--- src/rtl/uart_pkg.sv ---
// Shared constants for the UART receive path: state encoding, frame width, prescale limits.
// Latency: n/a (package only).
// Backpressure: n/a (package only).
//
// Contents: FSM state codes, default data width, smallest legal oversampling ratio,
// and a helper that decides whether a prescale value can run the receiver.
package uart_pkg;

    localparam int UART_DATA_WIDTH = 8;

    // Below this ratio the three mid-bit samples used by data_sampling cannot be
    // voted and registered before the last edge of the bit.
    localparam logic [4:0] MIN_PRESCALE = 5'd6;

    localparam logic [2:0] ST_IDLE   = 3'd0;
    localparam logic [2:0] ST_START  = 3'd1;
    localparam logic [2:0] ST_DATA   = 3'd2;
    localparam logic [2:0] ST_PARITY = 3'd3;
    localparam logic [2:0] ST_STOP   = 3'd4;

    // Even and at least MIN_PRESCALE; 5 bits cap the value at 31, which is odd,
    // so the upper limit of 30 falls out of the evenness test.
    function automatic logic prescale_legal(input logic [4:0] prescale);
        return (prescale[0] == 1'b0) && (prescale >= MIN_PRESCALE);
    endfunction

endpackage

--- src/rtl/uart_rx_edge_bit_counter.sv ---
// Oversampling edge counter (0..prescale-1, wraps) and received-bit counter for the UART RX FSM.
// Latency: counters update on the clock after enable/clear; bit_done is combinational from state.
// Backpressure: none; free-running while enabled, the FSM gates it via enable/clear.
//
// Ports: clk, reset_n (async, active low); clear zeroes both counters; enable advances edge_cnt;
// prescale is the frame-latched oversampling ratio; bit_clear zeroes bit_cnt; bit_en lets
// bit_cnt advance on bit_done; edge_cnt / bit_cnt are the counts; bit_done flags edge_cnt==P-1.
module uart_rx_edge_bit_counter #(
    parameter int BIT_CNT_W = 4
) (
    input  logic                 clk,
    input  logic                 reset_n,
    input  logic                 clear,
    input  logic                 enable,
    input  logic [4:0]           prescale,
    input  logic                 bit_clear,
    input  logic                 bit_en,
    output logic [4:0]           edge_cnt,
    output logic [BIT_CNT_W-1:0] bit_cnt,
    output logic                 bit_done
);

    assign bit_done = enable && (edge_cnt == (prescale - 5'd1));

    always_ff @(posedge clk or negedge reset_n) begin
        if (!reset_n) begin
            edge_cnt <= 5'd0;
            bit_cnt  <= '0;
        end else begin
            if (clear) begin
                edge_cnt <= 5'd0;
            end else if (enable) begin
                edge_cnt <= bit_done ? 5'd0 : (edge_cnt + 5'd1);
            end

            if (clear || bit_clear) begin
                bit_cnt <= '0;
            end else if (bit_en && bit_done) begin
                bit_cnt <= bit_cnt + BIT_CNT_W'(1);
            end
        end
    end

endmodule

--- src/rtl/uart_rx_fsm.sv ---
// UART receive controller: start detect, LSB-first deserialize, optional parity and stop check.
// Latency: data_valid/p_data one clock after the last edge of the stop bit; par_err one clock after parity bit.
// Backpressure: none; results are 1-cycle pulses, p_data_out holds the last good frame.
//
// Ports: clk, reset_n (async, active low); rx_in synchronized serial line (idle high);
// prescale_in / par_en_in / par_typ_in frame settings, latched when a start bit is seen;
// sampled_bit_in majority bit from data_sampling; data_sample_en_out enables data_sampling;
// edge_cnt_out edge index within the bit; p_data_out last good frame; data_valid_out,
// par_err_out, stp_err_out are single-cycle result pulses.
module uart_rx_fsm
    import uart_pkg::*;
#(
    parameter int DATA_WIDTH = UART_DATA_WIDTH
) (
    input  logic                  clk,
    input  logic                  reset_n,
    input  logic                  rx_in,
    input  logic [4:0]            prescale_in,
    input  logic                  par_en_in,
    input  logic                  par_typ_in,
    input  logic                  sampled_bit_in,
    output logic                  data_sample_en_out,
    output logic [4:0]            edge_cnt_out,
    output logic [DATA_WIDTH-1:0] p_data_out,
    output logic                  data_valid_out,
    output logic                  par_err_out,
    output logic                  stp_err_out
);

    localparam int BIT_CNT_W = $clog2(DATA_WIDTH + 1);
    localparam logic [BIT_CNT_W-1:0] LAST_BIT = BIT_CNT_W'(DATA_WIDTH - 1);

    logic [2:0]            state;
    logic [2:0]            state_nxt;
    logic [4:0]            prescale_q;
    logic                  par_en_q;
    logic                  par_typ_q;
    logic                  frame_bad_q;
    logic [DATA_WIDTH-1:0] shift_q;
    logic [BIT_CNT_W-1:0]  bit_cnt;
    logic                  bit_done;
    logic                  frame_start;
    logic                  cnt_clear;
    logic                  par_mismatch;

    assign frame_start  = (state == ST_IDLE) && (state_nxt == ST_START);
    // Leaving any state for IDLE zeroes the counters, so IDLE always shows edge_cnt 0
    // and the next START begins at edge 0.
    assign cnt_clear    = (state_nxt == ST_IDLE);
    assign par_mismatch = sampled_bit_in != (^shift_q ^ par_typ_q);

    // Decoded straight from the state register, so no rx_in-to-output path exists.
    assign data_sample_en_out = (state != ST_IDLE);

    uart_rx_edge_bit_counter #(
        .BIT_CNT_W (BIT_CNT_W)
    ) u_counter (
        .clk       (clk),
        .reset_n   (reset_n),
        .clear     (cnt_clear),
        .enable    (data_sample_en_out),
        .prescale  (prescale_q),
        .bit_clear (state == ST_START),
        .bit_en    (state == ST_DATA),
        .edge_cnt  (edge_cnt_out),
        .bit_cnt   (bit_cnt),
        .bit_done  (bit_done)
    );

    always_comb begin
        state_nxt = state;
        case (state)
            ST_IDLE: begin
                if (!rx_in && prescale_legal(prescale_in)) begin
                    state_nxt = ST_START;
                end
            end
            ST_START: begin
                if (bit_done) begin
                    // A start bit that votes high was a glitch on the line.
                    state_nxt = sampled_bit_in ? ST_IDLE : ST_DATA;
                end
            end
            ST_DATA: begin
                if (bit_done && (bit_cnt == LAST_BIT)) begin
                    state_nxt = par_en_q ? ST_PARITY : ST_STOP;
                end
            end
            ST_PARITY: begin
                if (bit_done) begin
                    state_nxt = ST_STOP;
                end
            end
            ST_STOP: begin
                if (bit_done) begin
                    state_nxt = ST_IDLE;
                end
            end
            default: state_nxt = ST_IDLE;
        endcase
    end

    always_ff @(posedge clk or negedge reset_n) begin
        if (!reset_n) begin
            state          <= ST_IDLE;
            prescale_q     <= 5'd0;
            par_en_q       <= 1'b0;
            par_typ_q      <= 1'b0;
            frame_bad_q    <= 1'b0;
            shift_q        <= '0;
            p_data_out     <= '0;
            data_valid_out <= 1'b0;
            par_err_out    <= 1'b0;
            stp_err_out    <= 1'b0;
        end else begin
            state          <= state_nxt;
            data_valid_out <= 1'b0;
            par_err_out    <= 1'b0;
            stp_err_out    <= 1'b0;

            // Frame settings are frozen here so mid-frame input changes cannot
            // corrupt bit timing or the parity decision.
            if (frame_start) begin
                prescale_q  <= prescale_in;
                par_en_q    <= par_en_in;
                par_typ_q   <= par_typ_in;
                frame_bad_q <= 1'b0;
            end

            if ((state == ST_DATA) && bit_done) begin
                shift_q <= {sampled_bit_in, shift_q[DATA_WIDTH-1:1]};
            end

            if ((state == ST_PARITY) && bit_done && par_mismatch) begin
                par_err_out <= 1'b1;
                frame_bad_q <= 1'b1;
            end

            if ((state == ST_STOP) && bit_done) begin
                if (!sampled_bit_in) begin
                    stp_err_out <= 1'b1;
                end else if (!frame_bad_q) begin
                    p_data_out     <= shift_q;
                    data_valid_out <= 1'b1;
                end
            end
        end
    end

endmodule
--- config.mk ---
export PLATFORM = ihp-sg13g2
export DESIGN_NAME = uart_rx_fsm
export DESIGN_NICKNAME = d
export VERILOG_FILES = /design/src/rtl/uart_pkg.sv /design/src/rtl/uart_rx_edge_bit_counter.sv /design/src/rtl/uart_rx_fsm.sv
export SDC_FILE = /design/constraint.sdc
export NUM_CORES = 1
export LEC_CHECK = 0
export ABC_AREA = 1
export BUFFER_PORTS_ARGS = -buffer_cell sg13g2_buf_2
export CORE_UTILIZATION = 30
export DETAILED_ROUTE_END_ITERATION = 7
export GPL_TIMING_DRIVEN = 0
export SYNTH_ARGS = -nofsm -noshare
export SYNTH_HDL_FRONTEND = slang
export SYNTH_SLANG_ARGS = --single-unit
--- constraint.sdc ---
create_clock -name clk -period 1.4 [get_ports clk]
set_input_delay 0.14 -clock clk [delete_from_list [all_inputs] [get_ports clk]]
set_output_delay 0.14 -clock clk [all_outputs]
set_load 0.02 [all_outputs]
==> After elaboration in Yosys (flattened, before gate mapping) <==
Index checks and enable logic that the tools add are counted.
{ "word_totals": {"output_inout_bits": 17, "wordCells": 67, "register_bits": 39} }
{ "op_classes": {"muxes": 21, "n_bitwise": 3, "magnitude_cmp": 1, "eq_ne": 8, "reduce_logical": 19, "add_sub_neg": 3} }
{ "op_table": {"columns": ["operator", "n"], "rows": [
  ["3-bit two-way mux", 6],
  ["5-bit two-way mux", 3],
  ["3-bit one-hot mux with 5 select lines", 1],
  ["1-bit logical AND", 9],
  ["1-bit two-way mux", 8],
  ["4-bit two-way mux", 2],
  ["8-bit XOR reduction", 1],
  ["3-bit by 1-bit == test with 1-bit output, second input constant", 2],
  ["3-bit by 2-bit == test with 1-bit output, second input constant", 2],
  ["3-bit zero test", 2],
  ["2-bit nonzero test", 3],
  ["5-bit by 1-bit adder with 5-bit output, second input constant", 1],
  ["5-bit == test", 1],
  ["5-bit by 3-bit >= comparator with 1-bit output, second input constant", 1],
  ["5-bit by 1-bit subtractor with 5-bit output, second input constant", 1],
  ["4-bit by 1-bit adder with 4-bit output, second input constant", 1],
  ["4-bit by 3-bit == test with 1-bit output, second input constant", 1],
  ["3-bit == test, second input constant", 1],
  ["3-bit AND reduction", 1],
  ["3-bit nonzero test", 1],
  ["2-bit two-way mux", 1],
  ["1-bit NOT", 2],
  ["1-bit zero test", 1],
  ["1-bit logical OR", 1],
  ["2 further kinds", 2]
]} }

==> Longest topological paths before layout <==
Gate-level depths: netlist (run 1).
{ "depth": {"depth_word": 10, "ltp_mapped": 15, "ltp_nobuf": 15} }

==> Modules after synthesis <==
Synthesis (run 1) repeated with hierarchy kept, for this count alone.
{ "hier_totals": {"cells_unflattened": 223, "hier_area_um2": 3592.5} }
{ "by_module_without_submodules": {"columns": ["mod", "area_per_inst_um2", "n_inst", "cells_per_inst", "seq_area_each_um2"], "rows": [
  ["uart_rx_fsm", 2527.5, 1, 141, 1469.7],
  ["uart_rx_edge_bit_counter", 1065.1, 1, 82, 440.9]
]} }

==> Worst setup path after synthesis (run 1) <==
No wires, ideal clock.
{ "synth_path": {"path_kind": "register to register", "from": "reg u_counter.edge_cnt[4]", "to": "reg u_counter.bit_cnt[3]", "setup_time_ns": 0.120, "synth_period_minus_slack_ns": 1.269, "arrival_time_ns": 1.149, "path_buffers": 1, "path_stages_with_launch": 13, "t_required_ns": 1.280, "setup_slack_ns": 0.131, "path_cell_list": "dfrbpq_1 -> xnor2_1 -> nand2_1 -> nand2_1 -> nand2_1 -> nand2_1 -> nand2_2 -> nor2b_2 -> buf_8 -> nand2_2 -> nor3_2 -> xnor2_1 -> nor2_1"} }
{ "synth_between": {"elab_chain_len": 8} }
{ "synth_lines": {"columns": ["item", "line_no", "rtl"], "rows": [
  ["start, declared", "uart_rx_edge_bit_counter.sv:18", "output logic [4:0] edge_cnt,"],
  ["start signal, assigned", "uart_rx_edge_bit_counter.sv:33", "edge_cnt <= bit_done ? 5'd0 : (edge_cnt + 5'd1);"],
  ["5-bit == test (*)", "uart_rx_edge_bit_counter.sv:23", "assign bit_done = enable && (edge_cnt == (prescale - 5'd1));"],
  ["1-bit logical AND (*)", "uart_rx_edge_bit_counter.sv:23", null],
  ["1-bit logical AND", "uart_rx_fsm.sv:85", "if (bit_done && (bit_cnt == LAST_BIT)) begin"],
  ["3-bit two-way mux", "uart_rx_fsm.sv:85", null],
  ["3-bit one-hot mux with 5 select lines", "uart_rx_fsm.sv:72", "case (state)"],
  ["3-bit zero test", "uart_rx_fsm.sv:49", "assign cnt_clear = (state_nxt == ST_IDLE);"],
  ["1-bit logical OR", "uart_rx_edge_bit_counter.sv:36", "if (clear || bit_clear) begin"],
  ["4-bit two-way mux / 2-bit nonzero test (equally long branches)", null, null],
  ["end signal, assigned", "uart_rx_edge_bit_counter.sv:39", "bit_cnt <= bit_cnt + BIT_CNT_W'(1);"],
  ["end, declared", "uart_rx_edge_bit_counter.sv:19", "output logic [BIT_CNT_W-1:0] bit_cnt,"]
]} }
Mark *: on every way between the ends. The rest lies on a longest branch, timed or not.
A chain may end at the register's enable or synchronous reset.

==> Final worst setup path (run 1) <==
{ "layout_path": {"from": "reg u_counter.edge_cnt[4]", "to": "reg u_counter.edge_cnt[2]"} }
{ "layout_between": {"elab_chain_len": 7} }
{ "layout_lines": {"columns": ["item", "line_no", "rtl"], "rows": [
  ["5-bit == test (*)", "uart_rx_edge_bit_counter.sv:23", null],
  ["1-bit logical AND (*)", "uart_rx_edge_bit_counter.sv:23", null],
  ["1-bit logical AND", "uart_rx_fsm.sv:85", null],
  ["3-bit two-way mux", "uart_rx_fsm.sv:85", null],
  ["3-bit one-hot mux with 5 select lines (*)", "uart_rx_fsm.sv:72", null],
  ["via state_nxt[0]", "uart_rx_fsm.sv:34", "logic [2:0] state_nxt;"],
  ["3-bit zero test (*)", "uart_rx_fsm.sv:49", null],
  ["5-bit two-way mux / 2-bit nonzero test (equally long branches)", null, null]
]} }
Mark *: on every way through the listed nets, which the timed path passes. The rest lies on a longest branch. The select of a mux whose other input is x is not followed.

==> results_dict.tcl, run 1 <==
set metrics [dict create \
    cap_violations 0 \
    period_minus_slack_ns 1.46 \
    syn2layout_area_growth_pct 25.3 \
    dp_cells 254 \
    vias 1606 \
    grt_max_degree 9 \
    finalHoldViolCount 0 \
    tns_ns -0.445 \
    wl_per_cell_um 23.0 \
    fp.coreArea_sq_um 11400 \
    taps 0 \
    die_h_um 143 \
    min_from "sampled_bit_in" \
    multiInputGateArea_sq_um 1490 \
    cts_tree "built" \
    grt_pass1_wl_mm 10.2 \
    grt_pass1_vias 1631 \
    fin_cells 284 \
    total_leakage_power_uw 0.465 \
    clock_latency_ns 0.23 \
    p_comb_share_pct 27.7 \
    drtPass1Iterations 4 \
    postSynthCellCount 217 \
    regArea_sq_um 1920 \
    internal_power_uw 2440 \
    crit_chain "xnor2_1, nand2_1, nand3_1, nand2_1, nor2_2, nand4_1, buf_2, nand2_2, nor2_2, nand2_2, nand2_2, nor3_2" \
    status "finished, violations left" \
    path_max_fanout 6 \
    nFillCells 713 \
    num_antenna_cells 0 \
    violations "setup timing" \
    path_buf_inv 1 \
    finalCritPeriodShare_pct 104 \
    clock-sinks 39 \
    skew_ns 0.00539 \
    crit_required_ns 1.50 \
    setup.worst_path.class "flop to flop" \
    slowest_stage "dfrbpq_2" \
    design_area_sq_um 4410 \
    drv_fanout 0 \
    viasPerCell 5.65 \
    critPathLaunchType "flop" \
    clkPwrFrac_pct 14.7 \
    route.detailed.drc 0 \
    start_util_pct 30.8 \
    io-pin-count 28 \
    clk_pin_slew_worst_paths_ns 0.04 \
    critical_path.max_stage_delay_ns 0.20 \
    htreeDepth 3 \
    max_slew_margin_pct 87.8 \
    numCtsBuffers 9 \
    post-route-util_pct 38.6 \
    max_slew.worst_pin.slew_ns 0.306 \
    rsz0062_at_grt "yes" \
    synth_area_sq_um 3520 \
    seq_area_frac_synth_pct 54.3 \
    ys_ff_latch 39 \
    wl_mm 6.52 \
    grt.total_usage_pct 4.50 \
    p_switching_uw 904 \
    final_layout_size_suffix_gt1_share_pct 32.0 \
    crit_arrival_ns 1.56 \
    overflow 0 \
    min_path_type "primary input to flop" \
    clock-root-buffer "buf_4" \
    crit_path_frequent_cell "nand2_2" \
    finalMaxSlewViolations 0 \
    die-area_sq_um 20500 \
    cp_top_family "simple AND/OR/NAND/NOR gates" \
    yosysUniqueCellTypes 27 \
    timing.rr.start "u_counter.edge_cnt[4]" \
    placementRows 28 \
    crit_path_end_kind "flop" \
    port_buffers 27 \
    switching_share_pct 27.1 \
    setup_slack_ns -0.0591 \
    power.density_nw_per_um2 758 \
    ant_nets 0 \
    antenna_found_initial 0 \
    syn-num-nets 228 \
    nets 296 \
    whs_ns 0.0742 \
    postPlaceCellArea_sq_um 3840 \
    initialDrtViolationCount 91 \
    ctsLongestPathBuffers 2 \
    fmax_mhz 685 \
    peakVddDrop_mv 8.33 \
    p_seq_share_pct 57.6 \
    cts_hold_buf 0 \
    yosys_warnings 1 \
    avgSynthCellArea_sq_um 16.2 \
    critPathLaunch "u_counter.edge_cnt[4]" \
    die_w_um 143 \
    setup_viol 9 \
    gp_congestion 0.469 \
    dp_hpwl_mm 4.53 \
]
## stage by stage
step           power (uW)  setup slack, ns
4_1_cts              3300         -0.00189
3_5_place_dp         2730           -0.281
5_1_grt              3530           -0.197
6_report             3340          -0.0591
2_1_floorplan        2510            0.131
3_3_place_gp         2700          -0.0339
## cells in the mapped netlist, drive strengths merged
master  instances  share of area (%)
a21o            1               0.36
a21oi           7                2.0
and2            1               0.26
and3            1               0.36
buf             4                1.3
dfrbpq         39                 54
inv            27                4.2
mux2            3                1.5
nand2          50                 11
nand2b          2               0.52
nand3           5                1.3
nand3b          1               0.36
nand4           2               0.62
nor2           23                5.1
nor2b           4                1.1
nor3           13                4.4
nor4            1               0.31
o21ai          18                4.6
xnor2          11                4.5
xor2            4                1.6
## power by group through the flow
| stage | Clock (uW) | Sequential, uW | Combinational (uW) |
|---|---|---|---|
| 6_report | 491 | 1920 | 925 |
| 5_1_grt | 548 | 1950 | 1030 |
| 4_1_cts | 501 | 1920 | 877 |
| 3_5_place_dp | 0 | 1930 | 809 |
| 3_3_place_gp | 0 | 1920 | 780 |
| 2_1_floorplan | 0 | 1920 | 590 |
## cells by family (layout without fill, tap and decap cells)
kind of cell	after synthesis	in the layout	synth area share (%)
flip-flops	39	39	54.3
AND/OR/NAND/NOR	103	103	25.5
AO/OA/AOI/OAI	26	26	6.96
XOR/XNOR	15	15	6.19
multiplexers	3	3	1.55
buffers and inverters	31	98	5.52
## path summary, 6_finish.rpt
path | depth (start not counted) | to | slack [ns]
hold reg to reg | 2 | p_data_out[4] | 0.29
max in group asynchronous | 3 | prescale_q[1] | 0.73
hold / removal | 2 | stp_err_out | 0.07
min in group asynchronous | 2 | shift_q[7] | 0.25
setup / recovery | 12 | u_counter.edge_cnt[2] | -0.06
setup reg to reg | 12 | u_counter.edge_cnt[2] | -0.06
## repair_timing
| item | in CTS | in global routing |
|---|---|---|
| resized for setup | 19 | 27 |
| pin swaps | 14 | 13 |
| setup endpoints to repair | 25 | 26 |
| endpoints found under the hold margin | 0 | 0 |
| setup buffers | 12 | 9 |
## cell type report
class / count / share of cell area (%)
Timing Repair Buffer: 57 / 14.0
Clock buffer: 9 / 2.96
Clock inverter: 1 / 0.123
Sequential cell: 39 / 43.5
Buffer: 4 / 2.26
Inverter: 27 / 3.46
Multi-Input combinational cell: 147 / 33.7
## layer usage
layer,track usage (%),vias to the layer above,wire length (um)
Metal5,0,-,0
Metal4,0.0454,0,208
Metal3,7.19,32,2770
Metal2,11.2,714,3540
Metal1,-,860,-
## cells in the final DEF (no fill, tap or decap), types with 2 or more instances in the layout
| master | instances |
|---|---|
| xnor2_1 | 11 |
| buf_16 | 4 |
| nand4_1 | 2 |
| nor2_2 | 4 |
| nand2_1 | 33 |
| a21oi_2 | 2 |
| dfrbpq_1 | 34 |
| nand3_1 | 5 |
| a21oi_1 | 5 |
| nand2_2 | 17 |
| inv_1 | 25 |
| inv_2 | 3 |
| nor2b_2 | 2 |
| nand2b_1 | 2 |
| nor3_2 | 9 |
| buf_4 | 11 |
| o21ai_1 | 18 |
| buf_2 | 31 |
| dfrbpq_2 | 5 |
| buf_1 | 21 |
| nor2b_1 | 2 |
| xor2_1 | 4 |
| nor3_1 | 4 |
| nor2_1 | 19 |
| mux2_1 | 3 |
| buf_8 | 3 |
## sequential cells by signal, summed over array words and instances, names as in the netlist
name	count
p_data_out	8
shift_q	8
prescale_q	5
u_counter.edge_cnt	5
u_counter.bit_cnt	4
state	3
data_valid_out	1
frame_bad_q	1
par_en_q	1
par_err_out	1
par_typ_q	1
stp_err_out	1
(Power assumes the default switching activity.)
==> run 2: changes to the inputs <==
--- a/config.mk
+++ b/config.mk
@@ -10,6 +10,7 @@
 export CORE_UTILIZATION = 30
 export DETAILED_ROUTE_END_ITERATION = 7
 export GPL_TIMING_DRIVEN = 0
+export REMOVE_ABC_BUFFERS = 1
 export SYNTH_ARGS = -nofsm -noshare
 export SYNTH_HDL_FRONTEND = slang
 export SYNTH_SLANG_ARGS = --single-unit
==> run 2 against run 1 <==
The run still ends with setup timing unresolved. Clock power down 2%. Non-clock buffer count grew 6. Wire length grew 0.23%. Critical endpoint unchanged. Highest routed layer unchanged.
==> results_dict.tcl, run 2 (synthesis results as in run 1) <==
set metrics [dict create \
    final_layout_size_suffix_gt1_share_pct 32.8 \
    antenna_found_initial 0 \
    htreeDepth 3 \
    period_minus_slack_ns 1.46 \
    wl_per_cell_um 22.5 \
    placementRows 28 \
    final_cell_mix "dfrbpq_1, nand2_1, buf_2, buf_1, inv_1" \
    peakVddDrop_mv 6.35 \
    crit_required_ns 1.50 \
    die-area_sq_um 20500 \
    die_h_um 143 \
    path_max_fanout 5 \
    grt_max_degree 9 \
    clock-root-buffer "buf_4" \
    wl_mm 6.53 \
    dp_cells 253 \
    total_leakage_power_uw 0.462 \
    place_ws_ns -0.294 \
    finalMaxSlewViolations 0 \
    route.detailed.drc 0 \
    setup_slack_ns -0.0563 \
    multiInputGateArea_sq_um 1510 \
    ctsLongestPathBuffers 2 \
    tns_ns -0.296 \
    num_antenna_cells 0 \
    critPathLaunchType "flop" \
    finalHoldViolCount 0 \
    fp.coreArea_sq_um 11400 \
    cts_hold_buf 0 \
    port_buffers 27 \
    start_util_pct 30.8 \
    taps 0 \
    fin_cells 290 \
    ant_nets 0 \
    nFillCells 741 \
    clock-sinks 39 \
    path_buf_inv 0 \
    setup_viol 9 \
    max_slew.worst_pin.slew_ns 0.270 \
    fmax_mhz 687 \
    power.density_nw_per_um2 780 \
    p_switching_uw 920 \
    finalCritPeriodShare_pct 104 \
    viasPerCell 5.54 \
    min_path_type "primary input to flop" \
    skew_ns 0.00249 \
    cp_top_family "simple AND/OR/NAND/NOR gates" \
    crit_path_end_kind "flop" \
    critical_path.max_stage_delay_ns 0.22 \
    slowest_stage "nand4_1" \
    dp_hpwl_mm 4.55 \
    grt_pass1_vias 1653 \
    rsz0062_at_grt "yes" \
    initialDrtViolationCount 59 \
    p_seq_share_pct 56.8 \
    numCtsBuffers 9 \
    clkPwrFrac_pct 14.2 \
    max_slew_margin_pct 89.2 \
    nets 302 \
    cap_violations 0 \
    setup.worst_path.class "flop to flop" \
    die_w_um 143 \
    crit_arrival_ns 1.55 \
    clock_latency_ns 0.22 \
    regArea_sq_um 1920 \
    syn2layout_area_growth_pct 23.3 \
    io-pin-count 28 \
    vias 1608 \
    cts_tree "built" \
    final_common_cell "dfrbpq_1" \
    status "finished, violations left" \
    drtPass1Iterations 4 \
    violations "setup timing" \
    p_comb_share_pct 29.0 \
    switching_share_pct 27.2 \
    top_regs "p_data_out x8, shift_q x8" \
    internal_power_uw 2460 \
    drv_fanout 0 \
    grt_pass1_wl_mm 10.2 \
    crit_path_frequent_cell "nand2_2" \
    overflow 0 \
    clk_pin_slew_worst_paths_ns 0.04 \
    crit_chain "xnor2_1, nand2_2, nand3_1, nand2_1, nor2_2, nand4_1, nand2_2, nor2_2, nand2_2, nand2_2, nor3_2" \
    grt.total_usage_pct 4.54 \
    gp_congestion 0.464 \
]
run 2: area by class of cell:
type / count / share of cell area, %
clock buffers: 9 / 3.01
clock inverters: 1 / 0.125
inverters: 27 / 3.55
multi-input cells: 147 / 34.7
flip-flops and latches: 39 / 44.3
repair buffers: 67 / 14.3
run 2: worst reg2reg max path: cells and delay by family (launching register included):
kind             cells  stage delay, ns
flip-flops           1            0.20
AND/OR/NAND/NOR     10            0.94
XOR/XNOR             1            0.19
run 2: path summary, 6_finish.rpt:
path	startpoint	end	slack (ns)	depth (start not counted)
min reg2reg	p_data_out[1]	p_data_out[1]	0.29	2
min in group asynchronous	reset_n	stp_err_out	0.28	2
max reg2reg	u_counter.edge_cnt[4]	u_counter.edge_cnt[2]	-0.06	11
max in group asynchronous	reset_n	par_err_out	0.79	3
min	sampled_bit_in	stp_err_out	0.1	2
max	u_counter.edge_cnt[4]	u_counter.edge_cnt[2]	-0.06	11
run 2: metal layers:
layer	up-vias	routed length (um)	global-route usage [%]
Metal5	-	0	0
Metal2	719	3650	11.4
Metal3	20	2770	7.26
Metal4	0	116	0
Metal1	869	-	-
run 2: timing repair:
item | 4_1_cts | 5_1_grt
endpoints found under the setup margin | 15 | 25
pin swaps | 8 | 14
resized for setup | 16 | 30
setup buffers | 25 | 8
run 2: stage by stage:
| stage | util, % | hold slack, ns | total power (uW) | instance area (sq um) |
|---|---|---|---|---|
| after detailed placement | 33.3 | 0.280 | 2720 | 3810 |
| after floorplan | - | 0.199 | 2510 | 3470 |
| after global routing | 38.0 | 0.0800 | 3580 | 4340 |
| final | 38.0 | 0.0983 | 3380 | 4340 |
| after global placement | 32.5 | 0.277 | 2690 | 3720 |
| after CTS | 36.4 | 0.0791 | 3310 | 4160 |
run 2: power groups by stage:
stage	Sequential [uW]	Clock (uW)	Combinational, uW
after floorplan	1920	0	587
after global placement	1920	0	773
after detailed placement	1920	0	801
after CTS	1920	499	898
after global routing	1950	540	1100
final	1920	480	980
==> run 3: changes to the inputs <==
--- a/config.mk
+++ b/config.mk
@@ -10,6 +10,7 @@
 export CORE_UTILIZATION = 30
 export DETAILED_ROUTE_END_ITERATION = 7
 export GPL_TIMING_DRIVEN = 0
+export HOLD_SLACK_MARGIN = 0.15
 export REMOVE_ABC_BUFFERS = 1
 export SYNTH_ARGS = -nofsm -noshare
 export SYNTH_HDL_FRONTEND = slang
==> run 3 against run 2 <==
The flow still finishes with violations (setup timing). Combinational power hardly changed. Critical endpoint is now u_counter.bit_cnt[2]. Flip-flop and latch count unchanged. Sequential share of layout area fell by 1.2 points. Core utilization is 1.1 points higher. Clock skew is essentially flat. Clock power is essentially flat. Global-route usage is essentially flat. First-iteration DRC count up 5.1%. Power increased by 0.57%. Fmax down 2.1%. Hold slack improved by 0.15 ns. Cell area up 2.8%. Largest power group unchanged.
==> results_dict.tcl, run 3 (synthesis results as in run 1) <==
set metrics [dict create \
    status "finished, violations left" \
    violations "setup timing" \
    clock-root-buffer "buf_4" \
    dp_cells 253 \
    ant_nets 0 \
    nFillCells 725 \
    crit_arrival_ns 1.58 \
    top_regs "p_data_out x8, shift_q x8" \
    clk_pin_slew_worst_paths_ns 0.04 \
    clock-sinks 39 \
    setup_viol 10 \
    clock_latency_ns 0.22 \
    power.density_nw_per_um2 763 \
    overflow 0 \
    critPathLaunchType "flop" \
    drv_fanout 0 \
    rsz0062_at_grt "yes" \
    die-area_sq_um 20500 \
    max_slew.worst_pin.slew_ns 0.269 \
    dp_hpwl_mm 4.55 \
    setup.worst_path.class "flop to flop" \
    grt_pass1_wl_mm 10.2 \
    htreeDepth 3 \
    cp.depth 15 \
    finalMaxSlewViolations 0 \
    crit_path_end_kind "flop" \
    placementRows 28 \
    final_layout_size_suffix_gt1_share_pct 31.4 \
    min_path_type "primary input to flop" \
    cap_violations 0 \
    route.detailed.drc 0 \
    period_minus_slack_ns 1.49 \
    vias 1618 \
    path_max_fanout 4 \
    final_cell_mix "dfrbpq_1, nand2_1, buf_1, buf_2, inv_1" \
    antenna_found_initial 0 \
    crit_chain "xnor2_1, buf_1, a21oi_2, nand2_2, nand2_2, nand2_2, buf_1, buf_1, nand2_1, o21ai_1, a21oi_2, nand2_2, buf_1, nand2_2, nor3_1" \
    grt_max_degree 9 \
    crit_required_ns 1.49 \
    port_buffers 27 \
    fmax_mhz 673 \
    finalCritPeriodShare_pct 106 \
    final_common_cell "dfrbpq_1" \
    fp.coreArea_sq_um 11400 \
    gp_congestion 0.464 \
    die_w_um 143 \
    path_buf_inv 4 \
    whs_ns 0.249 \
    ctsLongestPathBuffers 2 \
    taps 0 \
    syn2layout_area_growth_pct 26.8 \
    numCtsBuffers 9 \
    worst_hold_path.num_cells 5 \
    finalHoldViolCount 0 \
    total_leakage_power_uw 0.458 \
    viasPerCell 5.41 \
    grt_pass1_vias 1677 \
    drtPass1Iterations 3 \
    wl_per_cell_um 21.6 \
    start_util_pct 30.8 \
    wl_mm 6.45 \
    setup_slack_ns -0.0868 \
    die_h_um 143 \
    io-pin-count 28 \
    grt.total_usage_pct 4.53 \
    cts_tree "built" \
    crit_path_frequent_cell "nand2_2" \
    critical_path.max_stage_delay_ns 0.19 \
    fin_cells 299 \
    skew_ns 0.00217 \
    peakVddDrop_mv 5.84 \
    num_antenna_cells 0 \
    cp_top_family "simple AND/OR/NAND/NOR gates" \
    slowest_stage "dfrbpq_2" \
    max_slew_margin_pct 89.3 \
    nets 311 \
    initialDrtViolationCount 62 \
    finalPower_uw 3400 \
    r2r_cells 15 \
]
[run 3: through the flow]
stage                     TNS [ns]  worst slack [ns]  utilization, %  area [sq um]
after floorplan             -0.472           -0.0719               -          3470
after global placement       -1.96            -0.239            32.5          3720
after detailed placement     -2.62            -0.294            33.3          3810
after CTS                        0           0.00290            37.4          4280
after global routing         -1.67            -0.191            39.0          4460
final                       -0.454           -0.0868            39.0          4460
[run 3: routing by layer]
metal	vias to the layer above	global-route usage [%]	wire length, um
Metal1	889	-	-
Metal2	713	11.2	3640
Metal3	16	7.31	2740
Metal4	0	0	69
Metal5	-	0	0
[run 3: final timing paths]
check	start	to	slack, ns
setup / recovery	u_counter.edge_cnt[4]	u_counter.bit_cnt[2]	-0.09
hold / removal	prescale_in[0]	prescale_q[1]	0.25
setup reg to reg	u_counter.edge_cnt[4]	u_counter.bit_cnt[2]	-0.09
hold reg to reg	p_data_out[1]	p_data_out[1]	0.29
max in group asynchronous	reset_n	par_err_out	0.78
min in group asynchronous	reset_n	u_counter.bit_cnt[1]	0.28
[run 3: what timing repair did]
action,4_1_cts,5_1_grt
hold buffers,7,0
setup buffers,25,10
endpoints found under the hold margin,8,0
resized for setup,16,29
endpoints found under the setup margin,15,23
pin swaps,8,18
[run 3: layout make-up]
cell class | count | area [sq um] | area share, %
clock inverter | 1 | 5.44 | 0.122
clock buffer | 9 | 131 | 2.93
sequential | 39 | 1920 | 43.1
timing repair buffer | 76 | 751 | 16.8
inverter | 27 | 154 | 3.46
multi-input combinational | 147 | 1500 | 33.6
[run 3: where the power goes]
part | internal [uW] | total (uW) | switching [uW]
clock network | 237 | 480 | 242
registers | 1800 | 1920 | 123
logic | 445 | 1000 | 554
total | 2480 | 3400 | 919
[run 3: worst reg2reg max path: stages (launching register included)]
cell and delay (ns):
dfrbpq_2 0.19, xnor2_1 0.18, buf_1 0.13, a21oi_2 0.06, nand2_2 0.03, nand2_2 0.05
nand2_2 0.06, buf_1 0.09, buf_1 0.07, nand2_1 0.05, o21ai_1 0.07, a21oi_2 0.07
nand2_2 0.06, buf_1 0.08, nand2_2 0.08, nor3_1 0.10
